[src/rtl/lsu_bus_bridge.sv]
// lsu_bus_bridge
// Turns the core's level-held load/store strobes into one registered
// req/ack bus transaction per access. The core is held through stall_req
// until the access completes. The bridge produces byte enables and
// lane-replicated store data, and keeps the last read word registered.
// A simultaneous load+store runs the read first, then the write.
// Optional feature macro: LSU_BRIDGE_TIMEOUT_EN. When it is defined, a
// transaction that sees no bus_ack for TIMEOUT_CYCLES request cycles is
// force-completed and reports bus_timeout.
module lsu_bus_bridge #(
    parameter int unsigned TIMEOUT_CYCLES = 255
) (
    input  logic        clk,
    input  logic        rst_sync,
    input  logic        access_ram_read,
    input  logic        access_ram_write,
    input  logic [1:0]  access_ram_write_width,
    input  logic [31:0] access_ram_raddr,
    input  logic [31:0] access_ram_waddr,
    input  logic [31:0] access_ram_wdata,
    output logic [31:0] access_ram_rdata,
    output logic        stall_req,
    input  logic        core_stall_n,
    output logic        bus_req,
    output logic        bus_we,
    output logic [31:0] bus_addr,
    output logic [3:0]  bus_be,
    output logic [31:0] bus_wdata,
    input  logic        bus_ack,
    input  logic [31:0] bus_rdata,
    output logic        bus_timeout
);

    typedef enum logic [1:0] {S_IDLE = 2'd0, S_RD = 2'd1, S_WR = 2'd2, S_DONE = 2'd3} state_t;

    state_t      state_q;
    logic        wr_pend_q;
    logic [31:0] waddr_q;
    logic [31:0] wdata_q;
    logic [1:0]  wwidth_q;
    logic        bus_req_q;
    logic        bus_we_q;
    logic [31:0] bus_addr_q;
    logic [3:0]  bus_be_q;
    logic [31:0] bus_wdata_q;
    logic [31:0] rdata_q;
    logic        to_hit;
    logic        xfer_end;

    // Low address bits of a load are dropped: the core extracts the lane itself.
    logic unused_raddr_lo;
    assign unused_raddr_lo = &{1'b0, access_ram_raddr[1:0]};

    // Byte enables for a store; width 2'b11 is handled as a word.
    function automatic logic [3:0] be_f(input logic [1:0] width, input logic [1:0] lo);
        logic [3:0] be;
        case (width)
            2'b00:   be = 4'b0001 << lo;
            2'b01:   be = 4'b0011 << {lo[1], 1'b0};
            default: be = 4'b1111;
        endcase
        return be;
    endfunction

    // Replicate right-justified store data onto every lane it may occupy.
    function automatic logic [31:0] wdata_f(input logic [1:0] width, input logic [31:0] d);
        logic [31:0] r;
        case (width)
            2'b00:   r = {4{d[7:0]}};
            2'b01:   r = {2{d[15:0]}};
            default: r = d;
        endcase
        return r;
    endfunction

`ifdef LSU_BRIDGE_TIMEOUT_EN
    logic [15:0] to_cnt_q;
    logic        bus_timeout_q;

    // The count reaches TIMEOUT_CYCLES on this edge if another cycle goes unacked.
    assign to_hit = bus_req_q && !bus_ack && (to_cnt_q == 16'(TIMEOUT_CYCLES - 1));

    // Count unacknowledged request cycles; restart for every new access.
    always_ff @(posedge clk) begin
        if (rst_sync) begin
            to_cnt_q      <= 16'd0;
            bus_timeout_q <= 1'b0;
        end else begin
            bus_timeout_q <= to_hit;
            if (state_q == S_IDLE || (state_q == S_RD && xfer_end)) begin
                to_cnt_q <= 16'd0;
            end else if (bus_req_q && !bus_ack) begin
                to_cnt_q <= to_cnt_q + 16'd1;
            end
        end
    end

    assign bus_timeout = bus_timeout_q;
`else
    localparam int unsigned UNUSED_TIMEOUT_CYCLES = TIMEOUT_CYCLES;
    assign to_hit      = 1'b0;
    assign bus_timeout = 1'b0;
`endif

    assign xfer_end = bus_req_q && (bus_ack || to_hit);

    // Stall the core from the strobe cycle until the bus side has finished.
    always_comb begin
        stall_req = 1'b0;
        case (state_q)
            S_IDLE:  stall_req = access_ram_read | access_ram_write;
            S_RD:    stall_req = 1'b1;
            S_WR:    stall_req = 1'b1;
            S_DONE:  stall_req = 1'b0;
            default: stall_req = 1'b0;
        endcase
    end

    // Access sequencer with registered bus outputs.
    always_ff @(posedge clk) begin
        if (rst_sync) begin
            state_q     <= S_IDLE;
            wr_pend_q   <= 1'b0;
            waddr_q     <= 32'd0;
            wdata_q     <= 32'd0;
            wwidth_q    <= 2'd0;
            bus_req_q   <= 1'b0;
            bus_we_q    <= 1'b0;
            bus_addr_q  <= 32'd0;
            bus_be_q    <= 4'd0;
            bus_wdata_q <= 32'd0;
            rdata_q     <= 32'd0;
        end else begin
            case (state_q)
                S_IDLE: begin
                    if (access_ram_read) begin
                        state_q    <= S_RD;
                        wr_pend_q  <= access_ram_write;
                        waddr_q    <= access_ram_waddr;
                        wdata_q    <= access_ram_wdata;
                        wwidth_q   <= access_ram_write_width;
                        bus_req_q  <= 1'b1;
                        bus_we_q   <= 1'b0;
                        bus_addr_q <= {access_ram_raddr[31:2], 2'b00};
                        bus_be_q   <= 4'b0000;
                    end else if (access_ram_write) begin
                        state_q     <= S_WR;
                        wr_pend_q   <= 1'b0;
                        waddr_q     <= access_ram_waddr;
                        wdata_q     <= access_ram_wdata;
                        wwidth_q    <= access_ram_write_width;
                        bus_req_q   <= 1'b1;
                        bus_we_q    <= 1'b1;
                        bus_addr_q  <= {access_ram_waddr[31:2], 2'b00};
                        bus_be_q    <= be_f(access_ram_write_width, access_ram_waddr[1:0]);
                        bus_wdata_q <= wdata_f(access_ram_write_width, access_ram_wdata);
                    end
                end
                S_RD: begin
                    if (xfer_end) begin
                        // A forced completion returns zero instead of stale bus data.
                        rdata_q <= bus_ack ? bus_rdata : 32'h0000_0000;
                        if (wr_pend_q) begin
                            // The store follows at once; the request stays up with new fields.
                            state_q     <= S_WR;
                            wr_pend_q   <= 1'b0;
                            bus_we_q    <= 1'b1;
                            bus_addr_q  <= {waddr_q[31:2], 2'b00};
                            bus_be_q    <= be_f(wwidth_q, waddr_q[1:0]);
                            bus_wdata_q <= wdata_f(wwidth_q, wdata_q);
                        end else begin
                            state_q   <= S_DONE;
                            bus_req_q <= 1'b0;
                        end
                    end
                end
                S_WR: begin
                    if (xfer_end) begin
                        state_q   <= S_DONE;
                        bus_req_q <= 1'b0;
                        bus_we_q  <= 1'b0;
                        bus_be_q  <= 4'b0000;
                    end
                end
                S_DONE: begin
                    // The strobes are still high here; only a core advance re-arms IDLE.
                    if (core_stall_n) begin
                        state_q <= S_IDLE;
                    end
                end
                default: begin
                    state_q   <= S_IDLE;
                    bus_req_q <= 1'b0;
                end
            endcase
        end
    end

    assign bus_req          = bus_req_q;
    assign bus_we           = bus_we_q;
    assign bus_addr         = bus_addr_q;
    assign bus_be           = bus_be_q;
    assign bus_wdata        = bus_wdata_q;
    assign access_ram_rdata = rdata_q;

endmodule

[config.mk]
export PLATFORM = asap7
export DESIGN_NAME = lsu_bus_bridge
export DESIGN_NICKNAME = d
export VERILOG_FILES = /design/src/rtl/lsu_bus_bridge.sv
export SDC_FILE = /design/constraint.sdc
export NUM_CORES = 1
export LEC_CHECK = 0
export BUFFER_PORTS_ARGS = -buffer_cell BUFx2_ASAP7_75t_R
export CAP_MARGIN = 15
export CELL_PAD_IN_SITES_DETAIL_PLACEMENT = 0
export CELL_PAD_IN_SITES_GLOBAL_PLACEMENT = 1
export CORE_UTILIZATION = 42
export CORNER = BC
export CTS_CLUSTER_DIAMETER = 50
export DETAILED_ROUTE_END_ITERATION = 10
export PLACE_DENSITY_LB_ADDON = 0.1
export SKIP_LAST_GASP = 1
export SLEW_MARGIN = 20
export SYNTH_ARGS = -nofsm -noshare
export SYNTH_HDL_FRONTEND = slang
export SYNTH_SLANG_ARGS = --single-unit
[constraint.sdc]
# times in ps, capacitances in fF
create_clock -name clk -period 260 [get_ports clk]
set_input_delay 26 -clock clk [delete_from_list [all_inputs] [get_ports clk]]
set_output_delay 26 -clock clk [all_outputs]
set_load 0.5 [all_outputs]
After elaboration in Yosys (flattened, before gate mapping)
Cells that the tools add are included.
{ "word_totals": {"regBits": 171, "input_bits": 136, "out_inout_bits": 104, "wordCells": 93} }
{ "classes": {"n_eq_ne": 13, "n_shift": 4, "n_mux": 48, "bitwise": 1, "reduce_logical": 16} }
{ "ops": {"columns": ["op", "count"], "rows": [
  ["$mux 32", 13],
  ["$pmux 32 s2", 4],
  ["$mux 4", 5],
  ["$pmux 4 s2", 2],
  ["$reduce_and 5->1", 3],
  ["$mux 2", 7],
  ["$ne 2x2->1 const B", 7],
  ["$pmux 4 s3", 1],
  ["$mux 1", 11],
  ["$pmux 1 s3", 3],
  ["$pmux 2 s4", 1],
  ["$reduce_and 4->1", 2],
  ["$shl 1x2->4 const A", 2],
  ["$shl 2x2->4 const A", 2],
  ["$eq 2x1->1 const B", 3],
  ["$logic_not 2->1", 3],
  ["$eq 2x2->1 const B", 2],
  ["$reduce_and 2->1", 2],
  ["$reduce_bool 2->1", 2],
  ["$ne 3x3->1 const B", 1],
  ["$reduce_and 3->1", 1],
  ["$reduce_bool 3->1", 1],
  ["$pmux 1 s2", 1],
  ["$reduce_or 2->1", 1],
  ["2 further kinds", 2]
]} }

Logic depth before layout (Yosys ltp)
Gate-level depths: netlist (run 1).
{ "logic_depth": {"depth_word": 5, "mapped_depth": 8, "ltp_nobuf": 5} }

Worst setup path before layout (run 1)
Ideal clock, no wire load.
{ "synth_timing": {"path_type": "reg-to-reg", "start": "register state_q[1]", "end": "register rdata_q[10] (netlist: access_ram_rdata[10])", "setup_ps": 15.2, "t_arrival_ps": 182.8, "path_slack_ps": 62.0, "stages_incl_launch_ff": 7, "period_less_slack_ps": 198.0, "path_cell_list": "DFFHQNx1 > INVx1 > OR4x1 > BUFx2 > BUFx2 > NAND2x1 > OA211x2"} }
{ "synth_via": {"elab_chain_cells": 2} }
{ "synth_lines": {"columns": ["element", "line_no", "source"], "rows": [
  ["start, declared", "36", "state_t state_q;"],
  ["start signal, assigned", "122", "state_q <= S_IDLE;"],
  ["start signal, assigned", "137", "state_q <= S_RD;"],
  ["start signal, assigned", "147", "state_q <= S_WR;"],
  ["$eq 2x1->1", "134", "case (state_q)"],
  ["$reduce_and 2->1 (no line)", null, null],
  ["end signal, assigned", "162", "rdata_q <= bus_ack ? bus_rdata : 32'h0000_0000;"],
  ["end, declared", "46", "logic [31:0] rdata_q;"]
]} }
Every way passes these cells.
A chain may end at the register's enable or synchronous reset.

Worst setup path in the final report (run 1)
{ "layout_timing": {"start": "register state_q[1]", "end": "register rdata_q[27] (netlist: access_ram_rdata[27])"} }
Same word-level chain as after synthesis.

==> results.py, run 1 <==
metrics = {
    "die": {
        "ios": 240,
        "design.core.area_sq_um": 293,
        "rows": 63,
        "die_h_um": 19.3,
        "fp.dieArea_sq_um": 373,
        "start_util_pct": 42.9,
        "die_w_um": 19.3,
    },
    "cts": {
        "cts.htree.levels": 4,
        "clk_pin_slew_ps": 15,
        "cts.sinks": 169,
        "cts_inserted_buffers": 17,
        "cts_tree": "done",
        "cts_buffer_depth": 2,
        "clock_latency_ps": 64,
        "cts_resized": 0,
        "clockRootBuffer": "BUFx4",
    },
    "flow_run": {
        "maxCapViolations": 0,
    },
    "layout": {
        "diodes": 0,
        "fin_nets": 1544,
        "final_common_cell": "BUFx2",
        "stdcell_area_sq_um": 164,
        "utilization_pct": 55.9,
        "final_cell_mix": "BUFx2 (419), OA211x2 (171), DFFHQNx1 (169)",
        "syn2layout_area_growth_pct": 30.3,
        "fin_cells": 1547,
        "drive_above_1_share_pct": 55.5,
    },
    "timing": {
        "fin_crit_sh_pct": 98.3,
        "drv_slew": 0,
        "tightest_slew_ps": 210,
        "relSlewSlack_pct": 34.4,
        "rsz0062_at_grt": "no",
        "setup_violations": 0,
        "period_needed_ps": 255,
        "hold_viol_final": 0,
        "fmax_ghz": 3.91,
        "finClkSkew_ps": 4.49,
        "final.setup.tns_ps": 0,
    },
    "setup_path": {
        "crit_arrival_ps": 309,
        "critical_path_class": "reg -> reg",
        "crit_required_ps": 314,
        "end_kind": "register",
        "worst-path-max-fanout": 65,
        "slowest_delay_ps": 54,
        "crit_chain": "INVx1, OR4x2, BUFx6f, NAND2x1, OA211x2",
        "crit_slowest_cell": "DFFHQNx1",
        "cp-start-kind": "register",
    },
    "yosys": {
        "syn_avg_cell_area_sq_um": 0.122,
        "ys_ff_latch": 169,
        "syn-cell-area_sq_um": 126,
        "yosys_warnings": 1,
        "syn-instance-count": 1031,
        "synth.distinct_cells": 27,
        "seq_area_frac_synth_pct": 39.2,
    },
    "detailed_routing": {
        "drtIter0Drc": 254,
        "wirelength_um": 3200,
        "m3_length_um": 1480,
        "wl_per_cell_um": 2.07,
        "drc": 0,
        "viasPerCell": 6.85,
        "firstDrtPassIters": 4,
        "m4WireLength_um": 285,
        "ant_nets": 0,
        "vias": 10600,
        "wirelength_m2_um": 1300,
    },
    "placed_design": {
        "dp_hpwl_um": 2140,
        "dp_cells": 1330,
        "io_buffer_count": 234,
        "placedInstanceArea_sq_um": 143,
        "routabilityCongestion": 0.557,
    },
    "global_route": {
        "grt_pass1_vias": 9932,
        "grt.overflow.total": 0,
        "grt_pass1_wl_um": 4960,
        "track_usage_pct": 10.4,
        "grt_max_degree": 66,
    },
    "power": {
        "vdd_ir_drop_max_uv": 5890,
        "p_per_area_nw_per_um2": 20300,
        "finalPower_uw": 3320,
        "power.leakage_uw": 0.104,
    },
    "hold_path": {
        "hold_class": "in -> reg",
    },
    "status": {
        "outcome": "complete, no violations",
    },
}
[report_power, final]
part           total, uW  switching [uW]  leakage, uW  internal, uW
logic               1040             485       0.0710           556
clock network        962             472      0.00526           490
registers           1310             106       0.0274          1210
total               3320            1060        0.104          2250
[final timing paths]
path                        startpoint                    to  slack [ps]  cells past startpoint
hold / removal    access_ram_wdata[28]         bus_wdata[28]           3                      5
hold reg to reg          bus_wdata[12]         bus_wdata[12]          42                      2
setup reg to reg            state_q[1]  access_ram_rdata[27]           5                      5
setup / recovery            state_q[1]  access_ram_rdata[27]           5                      5
[metal layers]
| layer | global-route usage, % | vias up | share of wire, % |
|---|---|---|---|
| M1 | - | 4252 | - |
| M2 | 24.5 | 5643 | 40 |
| M3 | 20.2 | 571 | 46 |
| M4 | 3.06 | 137 | 8.9 |
| M5 | 3.35 | 0 | 4.4 |
| M6 | 0 | 0 | 0 |
| M7 | 0 | - | 0 |
[synthesized netlist by cell type]
master    instances  area, sq um
OR3x1            41         3.59
AOI21x1           8        0.933
BUFx6f            1        0.146
OR4x1             7        0.714
AOI211x1          5        0.875
INVx1           125         5.47
DFFHQNx1        169         49.3
AND2x2           61         5.34
OAI22x1           1        0.146
AO21x1           62         5.42
NOR2x2            2        0.292
OR2x2             8        0.700
NAND2x1         146         12.8
OA211x2         171         19.9
NOR2x1           31         2.71
BUFx3             9        0.787
AO32x1           14         1.63
BUFx2            82         5.98
AO221x1           3        0.437
AND4x1            2        0.204
AND3x1           12         1.05
NAND2x2           1        0.146
TIELOx1           1       0.0437
AOI221x1          1        0.204
INVx2             1       0.0583
OA21x2           62         6.33
OAI21x1           5        0.583
[timing repair]
action / CTS / global route
hold endpoints to repair: 106 / 1
endpoints found under the setup margin: 0 / 0
setup buffers: 0 / 0
hold buffers: 184 / 1
[state kept, by name, indices dropped and copies added, names as in the netlist]
name and cells:
access_ram_rdata 32, bus_wdata 32, waddr_q 32, wdata_q 32, bus_addr 30, bus_be 4
state_q 2, wwidth_q 2, bus_req 1, bus_we 1, wr_pend_q 1
[cell families (layout without fill, tap and decap cells)]
kind of cell	count (synthesis)	after routing	synth area share, %
buffers and inverters	218	606	9.89
AO/OA/AOI/OAI	332	332	29.0
flip-flops	169	169	39.2
AND/OR/NAND/NOR	311	311	21.9
other	1	3	0.0348
[stage by stage]
stage / hold WS, ps / setup WS [ps]
3_3_place_gp: 42.1 / 31.7
6_report: 3.27 / 4.52
5_1_grt: 0.470 / 3.75
3_5_place_dp: 42.3 / 32.2
2_1_floorplan: 35.3 / 62.0
4_1_cts: 0.400 / 10.7
[critical path, delay by kind of cell (launching register included)]
kind | cells | cell delay, ps
AO/OA/AOI/OAI | 1 | 24
buffers and inverters | 2 | 34
flip-flops | 1 | 54
AND/OR/NAND/NOR | 2 | 68
[area by class of cell]
type                            instances  area, sq um
Fill cell                            1683          129
Timing Repair Buffer                  448         33.5
Tie cell                                3        0.131
Inverter                              126         5.54
Clock buffer                           19         4.04
Multi-Input combinational cell        643         64.0
Tap cell                              126         3.67
Clock inverter                         13         3.60
Sequential cell                       169         49.3
Note: power is estimated with default switching activity, not from simulation.
==> run 2, diff against run 1 <==
--- a/config.mk
+++ b/config.mk
@@ -9,7 +9,7 @@
 export CAP_MARGIN = 15
 export CELL_PAD_IN_SITES_DETAIL_PLACEMENT = 0
 export CELL_PAD_IN_SITES_GLOBAL_PLACEMENT = 1
-export CORE_UTILIZATION = 42
+export CORE_UTILIZATION = 45
 export CORNER = BC
 export CTS_CLUSTER_DIAMETER = 50
 export DETAILED_ROUTE_END_ITERATION = 10
==> constraint.sdc (replaced) <==
# times in ps, capacitances in fF
create_clock -name clk -period 300 [get_ports clk]
set_input_delay 30 -clock clk [delete_from_list [all_inputs] [get_ports clk]]
set_output_delay 30 -clock clk [all_outputs]
set_load 0.5 [all_outputs]
==> run 2 against run 1 <==
Net effect:
- clock skew shrank 0.65 ps
- clock-buffer cell count unchanged
- hold slack got worse by 0.79 ps
- power is 14% lower
- first-iteration DRC count increased by 7.1%
- clock power shrank 13%
- via count down 1.1%
- die area fell by 6.0%
- wire length fell by 4.8%
- sequential share of layout area up 0.35 points
- sequential cell count unchanged
- critical endpoint is now bus_addr[26]
==> results.py, run 2 (synthesized netlist as in run 1, its figures left out) <==
metrics = {
    "power": {
        "p_per_area_nw_per_um2": 17700,
        "finalPower_uw": 2870,
        "vdd_ir_drop_max_uv": 6760,
        "power.leakage_uw": 0.103,
    },
    "detailed_routing": {
        "viasPerCell": 6.89,
        "wirelength_um": 3050,
        "drc": 0,
        "m3_length_um": 1370,
        "m4WireLength_um": 307,
        "wl_per_cell_um": 2.00,
        "drtIter0Drc": 272,
        "ant_nets": 0,
        "wirelength_m2_um": 1260,
        "vias": 10500,
        "firstDrtPassIters": 4,
    },
    "setup_path": {
        "end_kind": "register",
        "worst-path-max-fanout": 60,
        "critical_path_class": "reg -> reg",
        "cp-start-kind": "register",
        "rr_worst_depth": 7,
        "r2r_slack_ps": 11,
        "crit_required_ps": 359,
        "crit_arrival_ps": 349,
    },
    "layout": {
        "syn2layout_area_growth_pct": 28.8,
        "final_cell_mix": "BUFx2 (405), OA211x2 (171), DFFHQNx1 (169)",
        "fin_nets": 1524,
        "final_common_cell": "BUFx2",
        "stdcell_area_sq_um": 162,
        "drive_above_1_share_pct": 54.8,
        "diodes": 0,
        "fillers": 1592,
    },
    "die": {
        "design.core.area_sq_um": 275,
        "start_util_pct": 45.8,
        "fp.dieArea_sq_um": 350,
        "die_h_um": 18.7,
        "rows": 61,
        "die_w_um": 18.7,
        "ios": 240,
    },
    "global_route": {
        "grt_max_degree": 70,
        "grt_pass1_wl_um": 4770,
        "grt.overflow.total": 0,
        "track_usage_pct": 10.5,
        "grt_pass1_vias": 9834,
    },
    "cts": {
        "cts_inserted_buffers": 17,
        "cts_tree": "done",
        "clk_pin_slew_ps": 14,
        "cts.sinks": 169,
        "cts.htree.levels": 4,
        "cts_resized": 0,
        "clockRootBuffer": "BUFx4",
        "clock_latency_ps": 64,
        "cts_buffer_depth": 2,
    },
    "timing": {
        "setup_slack_ps": 10.7,
        "period_needed_ps": 289,
        "relSlewSlack_pct": 43.5,
        "fmax_ghz": 3.46,
        "hold_viol_final": 0,
        "drv_slew": 0,
        "final.setup.tns_ps": 0,
        "finClkSkew_ps": 3.84,
        "tightest_slew_ps": 181,
        "rsz0062_at_grt": "no",
        "fin_crit_sh_pct": 96.4,
        "setup_violations": 0,
    },
    "placed_design": {
        "post-place-ws_ps": 49.7,
        "routabilityCongestion": 0.540,
        "placedInstanceArea_sq_um": 142,
        "dp_hpwl_um": 2030,
        "io_buffer_count": 234,
    },
    "status": {
        "outcome": "complete, no violations",
    },
    "hold_path": {
        "hold_path_depth": 3,
        "hold_class": "in -> reg",
    },
    "flow_run": {
        "maxCapViolations": 0,
    },
}
## run 2: changes by cell type in the layout (fill, tap and decap cells not counted)
| cell | delta |
|---|---|
| BUFx2 | -14 |
| BUFx3 | -7 |
| INVx6 | +2 |
| INVx8 | +2 |
| BUFx24 | +1 |
| CKINVDCx5p33 | -1 |
| CKINVDCx6p67 | -1 |
| CKINVDCx8 | -1 |
| INVx5 | -1 |
## run 2: power by group
group          switching [uW]  total, uW  internal [uW]
sequential               93.1       1140           1050
combinational             414        895            481
clock                     409        834            425
total                     916       2870           1950
## run 2: worst paths after layout
check / startpoint / end
setup / recovery: state_q[0] / bus_addr[26]
hold / removal: access_ram_wdata[18] / wdata_q[18]
setup reg to reg: state_q[0] / bus_addr[26]
hold reg to reg: bus_wdata[11] / bus_wdata[11]
## run 2: cell type report
type	instances	area, sq um	share of cell area [%]
Multi-Input combinational cell	643	64.0	39.5
Sequential cell	169	49.3	30.4
Timing Repair Buffer	428	32.4	20.0
Inverter	126	5.54	3.42
Clock buffer	19	4.04	2.49
Tap cell	122	3.56	2.20
Clock inverter	13	3.03	1.87
Tie cell	3	0.131	0.0810
## run 2: routing by layer
layer  GRT usage [%]  share of wire (%)
M3              19.9                 45
M5              3.04                3.9
M2              25.0                 41
M6                 0                  0
M4              3.94                 10
M7                 0                  0
## run 2: per-stage QoR
step	util [%]	hold slack, ps	std cells
after detailed placement	51.8	42.2	1320
after global routing	58.9	0.0945	1523
after global placement	51.8	42.2	1320
after floorplan	-	39.3	1033
final	58.9	2.48	1523
after CTS	58.8	0.0149	1518
## run 2: worst max-delay path, cell delays in order (launching register included)
cell and delay, ps:
DFFHQNx1 61, INVx2 10, BUFx3 22, AND4x1 20, AO21x1 18, BUFx6f 18
OA211x2 67, OA21x2 18
## run 2: timing repair
item	in CTS	in global routing
hold buffers	166	5
setup endpoints to repair	0	0
endpoints found under the hold margin	96	5
setup buffers	0	0
==> run 3, diff against run 2 <==
--- a/config.mk
+++ b/config.mk
@@ -9,7 +9,7 @@
 export CAP_MARGIN = 15
 export CELL_PAD_IN_SITES_DETAIL_PLACEMENT = 0
 export CELL_PAD_IN_SITES_GLOBAL_PLACEMENT = 1
-export CORE_UTILIZATION = 45
+export CORE_UTILIZATION = 42
 export CORNER = BC
 export CTS_CLUSTER_DIAMETER = 50
 export DETAILED_ROUTE_END_ITERATION = 10
==> constraint.sdc (replaced) <==
# times in ps, capacitances in fF
create_clock -name clk -period 270 [get_ports clk]
set_input_delay 27 -clock clk [delete_from_list [all_inputs] [get_ports clk]]
set_output_delay 27 -clock clk [all_outputs]
set_load 0.5 [all_outputs]
==> run 3 against run 2 <==
Net effect:
- sequential power up 11%
- via count up 1.4%
- sequential share of layout area fell by 0.12 points
- first-iteration DRC count decreased by 25%
- sequential cell count unchanged
- clock-buffer cell count is 4 higher
- cell area is 0.41% higher
- core utilization down 3.4 points
- die area rose by 6.4%
- wire length up 5.4%
- combinational power increased by 12%
- clock power grew 13%
==> results.py, run 3 (synthesized netlist as in run 1, its figures left out) <==
metrics = {
    "die": {
        "die_h_um": 19.3,
        "start_util_pct": 42.9,
        "die_w_um": 19.3,
        "rows": 63,
        "fp.dieArea_sq_um": 373,
        "ios": 240,
        "design.core.area_sq_um": 293,
    },
    "timing": {
        "relSlewSlack_pct": 60.5,
        "hold_viol_final": 0,
        "drv_slew": 0,
        "rsz0062_at_grt": "no",
        "period_needed_ps": 254,
        "finClkSkew_ps": 4.61,
        "tightest_slew_ps": 126,
        "setup_violations": 0,
        "fin_crit_sh_pct": 93.9,
        "setup_slack_ps": 16.3,
        "fmax_ghz": 3.94,
        "final.setup.tns_ps": 0,
    },
    "layout": {
        "utilization_pct": 55.5,
        "drive_above_1_share_pct": 55.6,
        "fin_nets": 1548,
        "stdcell_area_sq_um": 163,
        "final_cell_mix": "BUFx2 (423), OA211x2 (171), DFFHQNx1 (169)",
        "final_common_cell": "BUFx2",
        "syn2layout_area_growth_pct": 29.3,
        "diodes": 0,
    },
    "cts": {
        "cts.htree.levels": 4,
        "clockRootBuffer": "BUFx4",
        "cts_inserted_buffers": 17,
        "clock_latency_ps": 64,
        "clk_pin_slew_ps": 15,
        "cts_resized": 0,
        "cts.sinks": 169,
        "cts_buffer_depth": 2,
        "cts_hold_buf": 184,
        "postCtsSetupBuffers": 0,
        "cts_tree": "done",
    },
    "setup_path": {
        "crit_required_ps": 325,
        "cp-start-kind": "register",
        "crit_chain": "NAND2x2, BUFx3, OR2x2, BUFx6f, NAND2x1, OA211x2",
        "crit_arrival_ps": 309,
        "rr_worst_depth": 6,
        "critical_path_class": "reg -> reg",
        "worst-path-max-fanout": 48,
        "crit_slowest_cell": "DFFHQNx1",
        "end_kind": "register",
        "slowest_delay_ps": 70,
    },
    "power": {
        "power.leakage_uw": 0.104,
        "finalPower_uw": 3210,
        "vdd_ir_drop_max_uv": 7370,
        "p_per_area_nw_per_um2": 19800,
    },
    "detailed_routing": {
        "drtIter0Drc": 204,
        "drc": 0,
        "wirelength_um": 3220,
        "ant_nets": 0,
        "wl_per_cell_um": 2.07,
        "vias": 10600,
        "viasPerCell": 6.86,
        "firstDrtPassIters": 6,
    },
    "placed_design": {
        "placedInstanceArea_sq_um": 143,
        "post-place-ws_ps": 25.8,
        "io_buffer_count": 234,
        "dp_hpwl_um": 2150,
        "routabilityCongestion": 0.557,
    },
    "global_route": {
        "grt_pass1_wl_um": 4940,
        "grt_max_degree": 66,
        "grt_pass1_vias": 9879,
        "grt.overflow.total": 0,
        "track_usage_pct": 10.4,
    },
    "flow_run": {
        "maxCapViolations": 0,
    },
    "hold_path": {
        "hold_class": "in -> reg",
        "hold_path_depth": 5,
    },
    "status": {
        "outcome": "complete, no violations",
    },
}
==> run 3: changes by cell type in the layout (fill, tap and decap cells not counted), moves of 2 or more <==
cell / delta
CKINVDCx5p33: -4
INVx3: +3
BUFx2: +18
BUFx3: +8
INVx8: -2
CKINVDCx8: -2
==> run 3: final timing paths <==
| kind | from | slack [ps] | endpoint |
|---|---|---|---|
| setup / recovery | state_q[1] | 16 | wdata_q[11] |
| hold / removal | access_ram_wdata[26] | 3 | bus_wdata[26] |
| setup reg to reg | state_q[1] | 16 | wdata_q[11] |
| hold reg to reg | bus_wdata[11] | 42 | bus_wdata[11] |
==> run 3: layout make-up <==
cell class	count	area, sq um
Tap cell	126	3.67
Clock inverter	9	1.09
Multi-Input combinational cell	643	64.0
Timing Repair Buffer	452	33.9
Sequential cell	169	49.3
Inverter	126	5.54
Clock buffer	23	4.94
Fill cell	1705	130
Tie cell	3	0.131
==> run 3: report_power, final <==
group	leakage (uW)	switching (uW)	total (uW)	internal, uW
Sequential	0.0274	105	1270	1160
Clock	0.00544	405	944	540
Combinational	0.0713	464	999	535
==> run 3: routing by layer <==
metal	routed length (um)	vias to the layer above	track usage (%)	share of wire, %
M1	-	4260	-	-
M6	0	0	0	0
M3	1430	592	19.5	44
M2	1330	5648	24.8	41
M4	313	136	3.59	9.7
M7	0	-	0	0
M5	144	0	3.27	4.5
==> run 3: critical path, delay by kind of cell, from the launching register on <==
family / cells / cell delay [ps]
AND/OR/NAND/NOR: 3 / 70
buffers and inverters: 2 / 51
AO/OA/AOI/OAI: 1 / 22
flip-flops: 1 / 70
==> run 3: through the flow <==
step	cells	hold slack (ps)
3_3_place_gp	1332	42.2
6_report	1551	3.17
3_5_place_dp	1332	42.2
5_1_grt	1551	1.30
2_1_floorplan	1033	36.3
4_1_cts	1548	0.0352
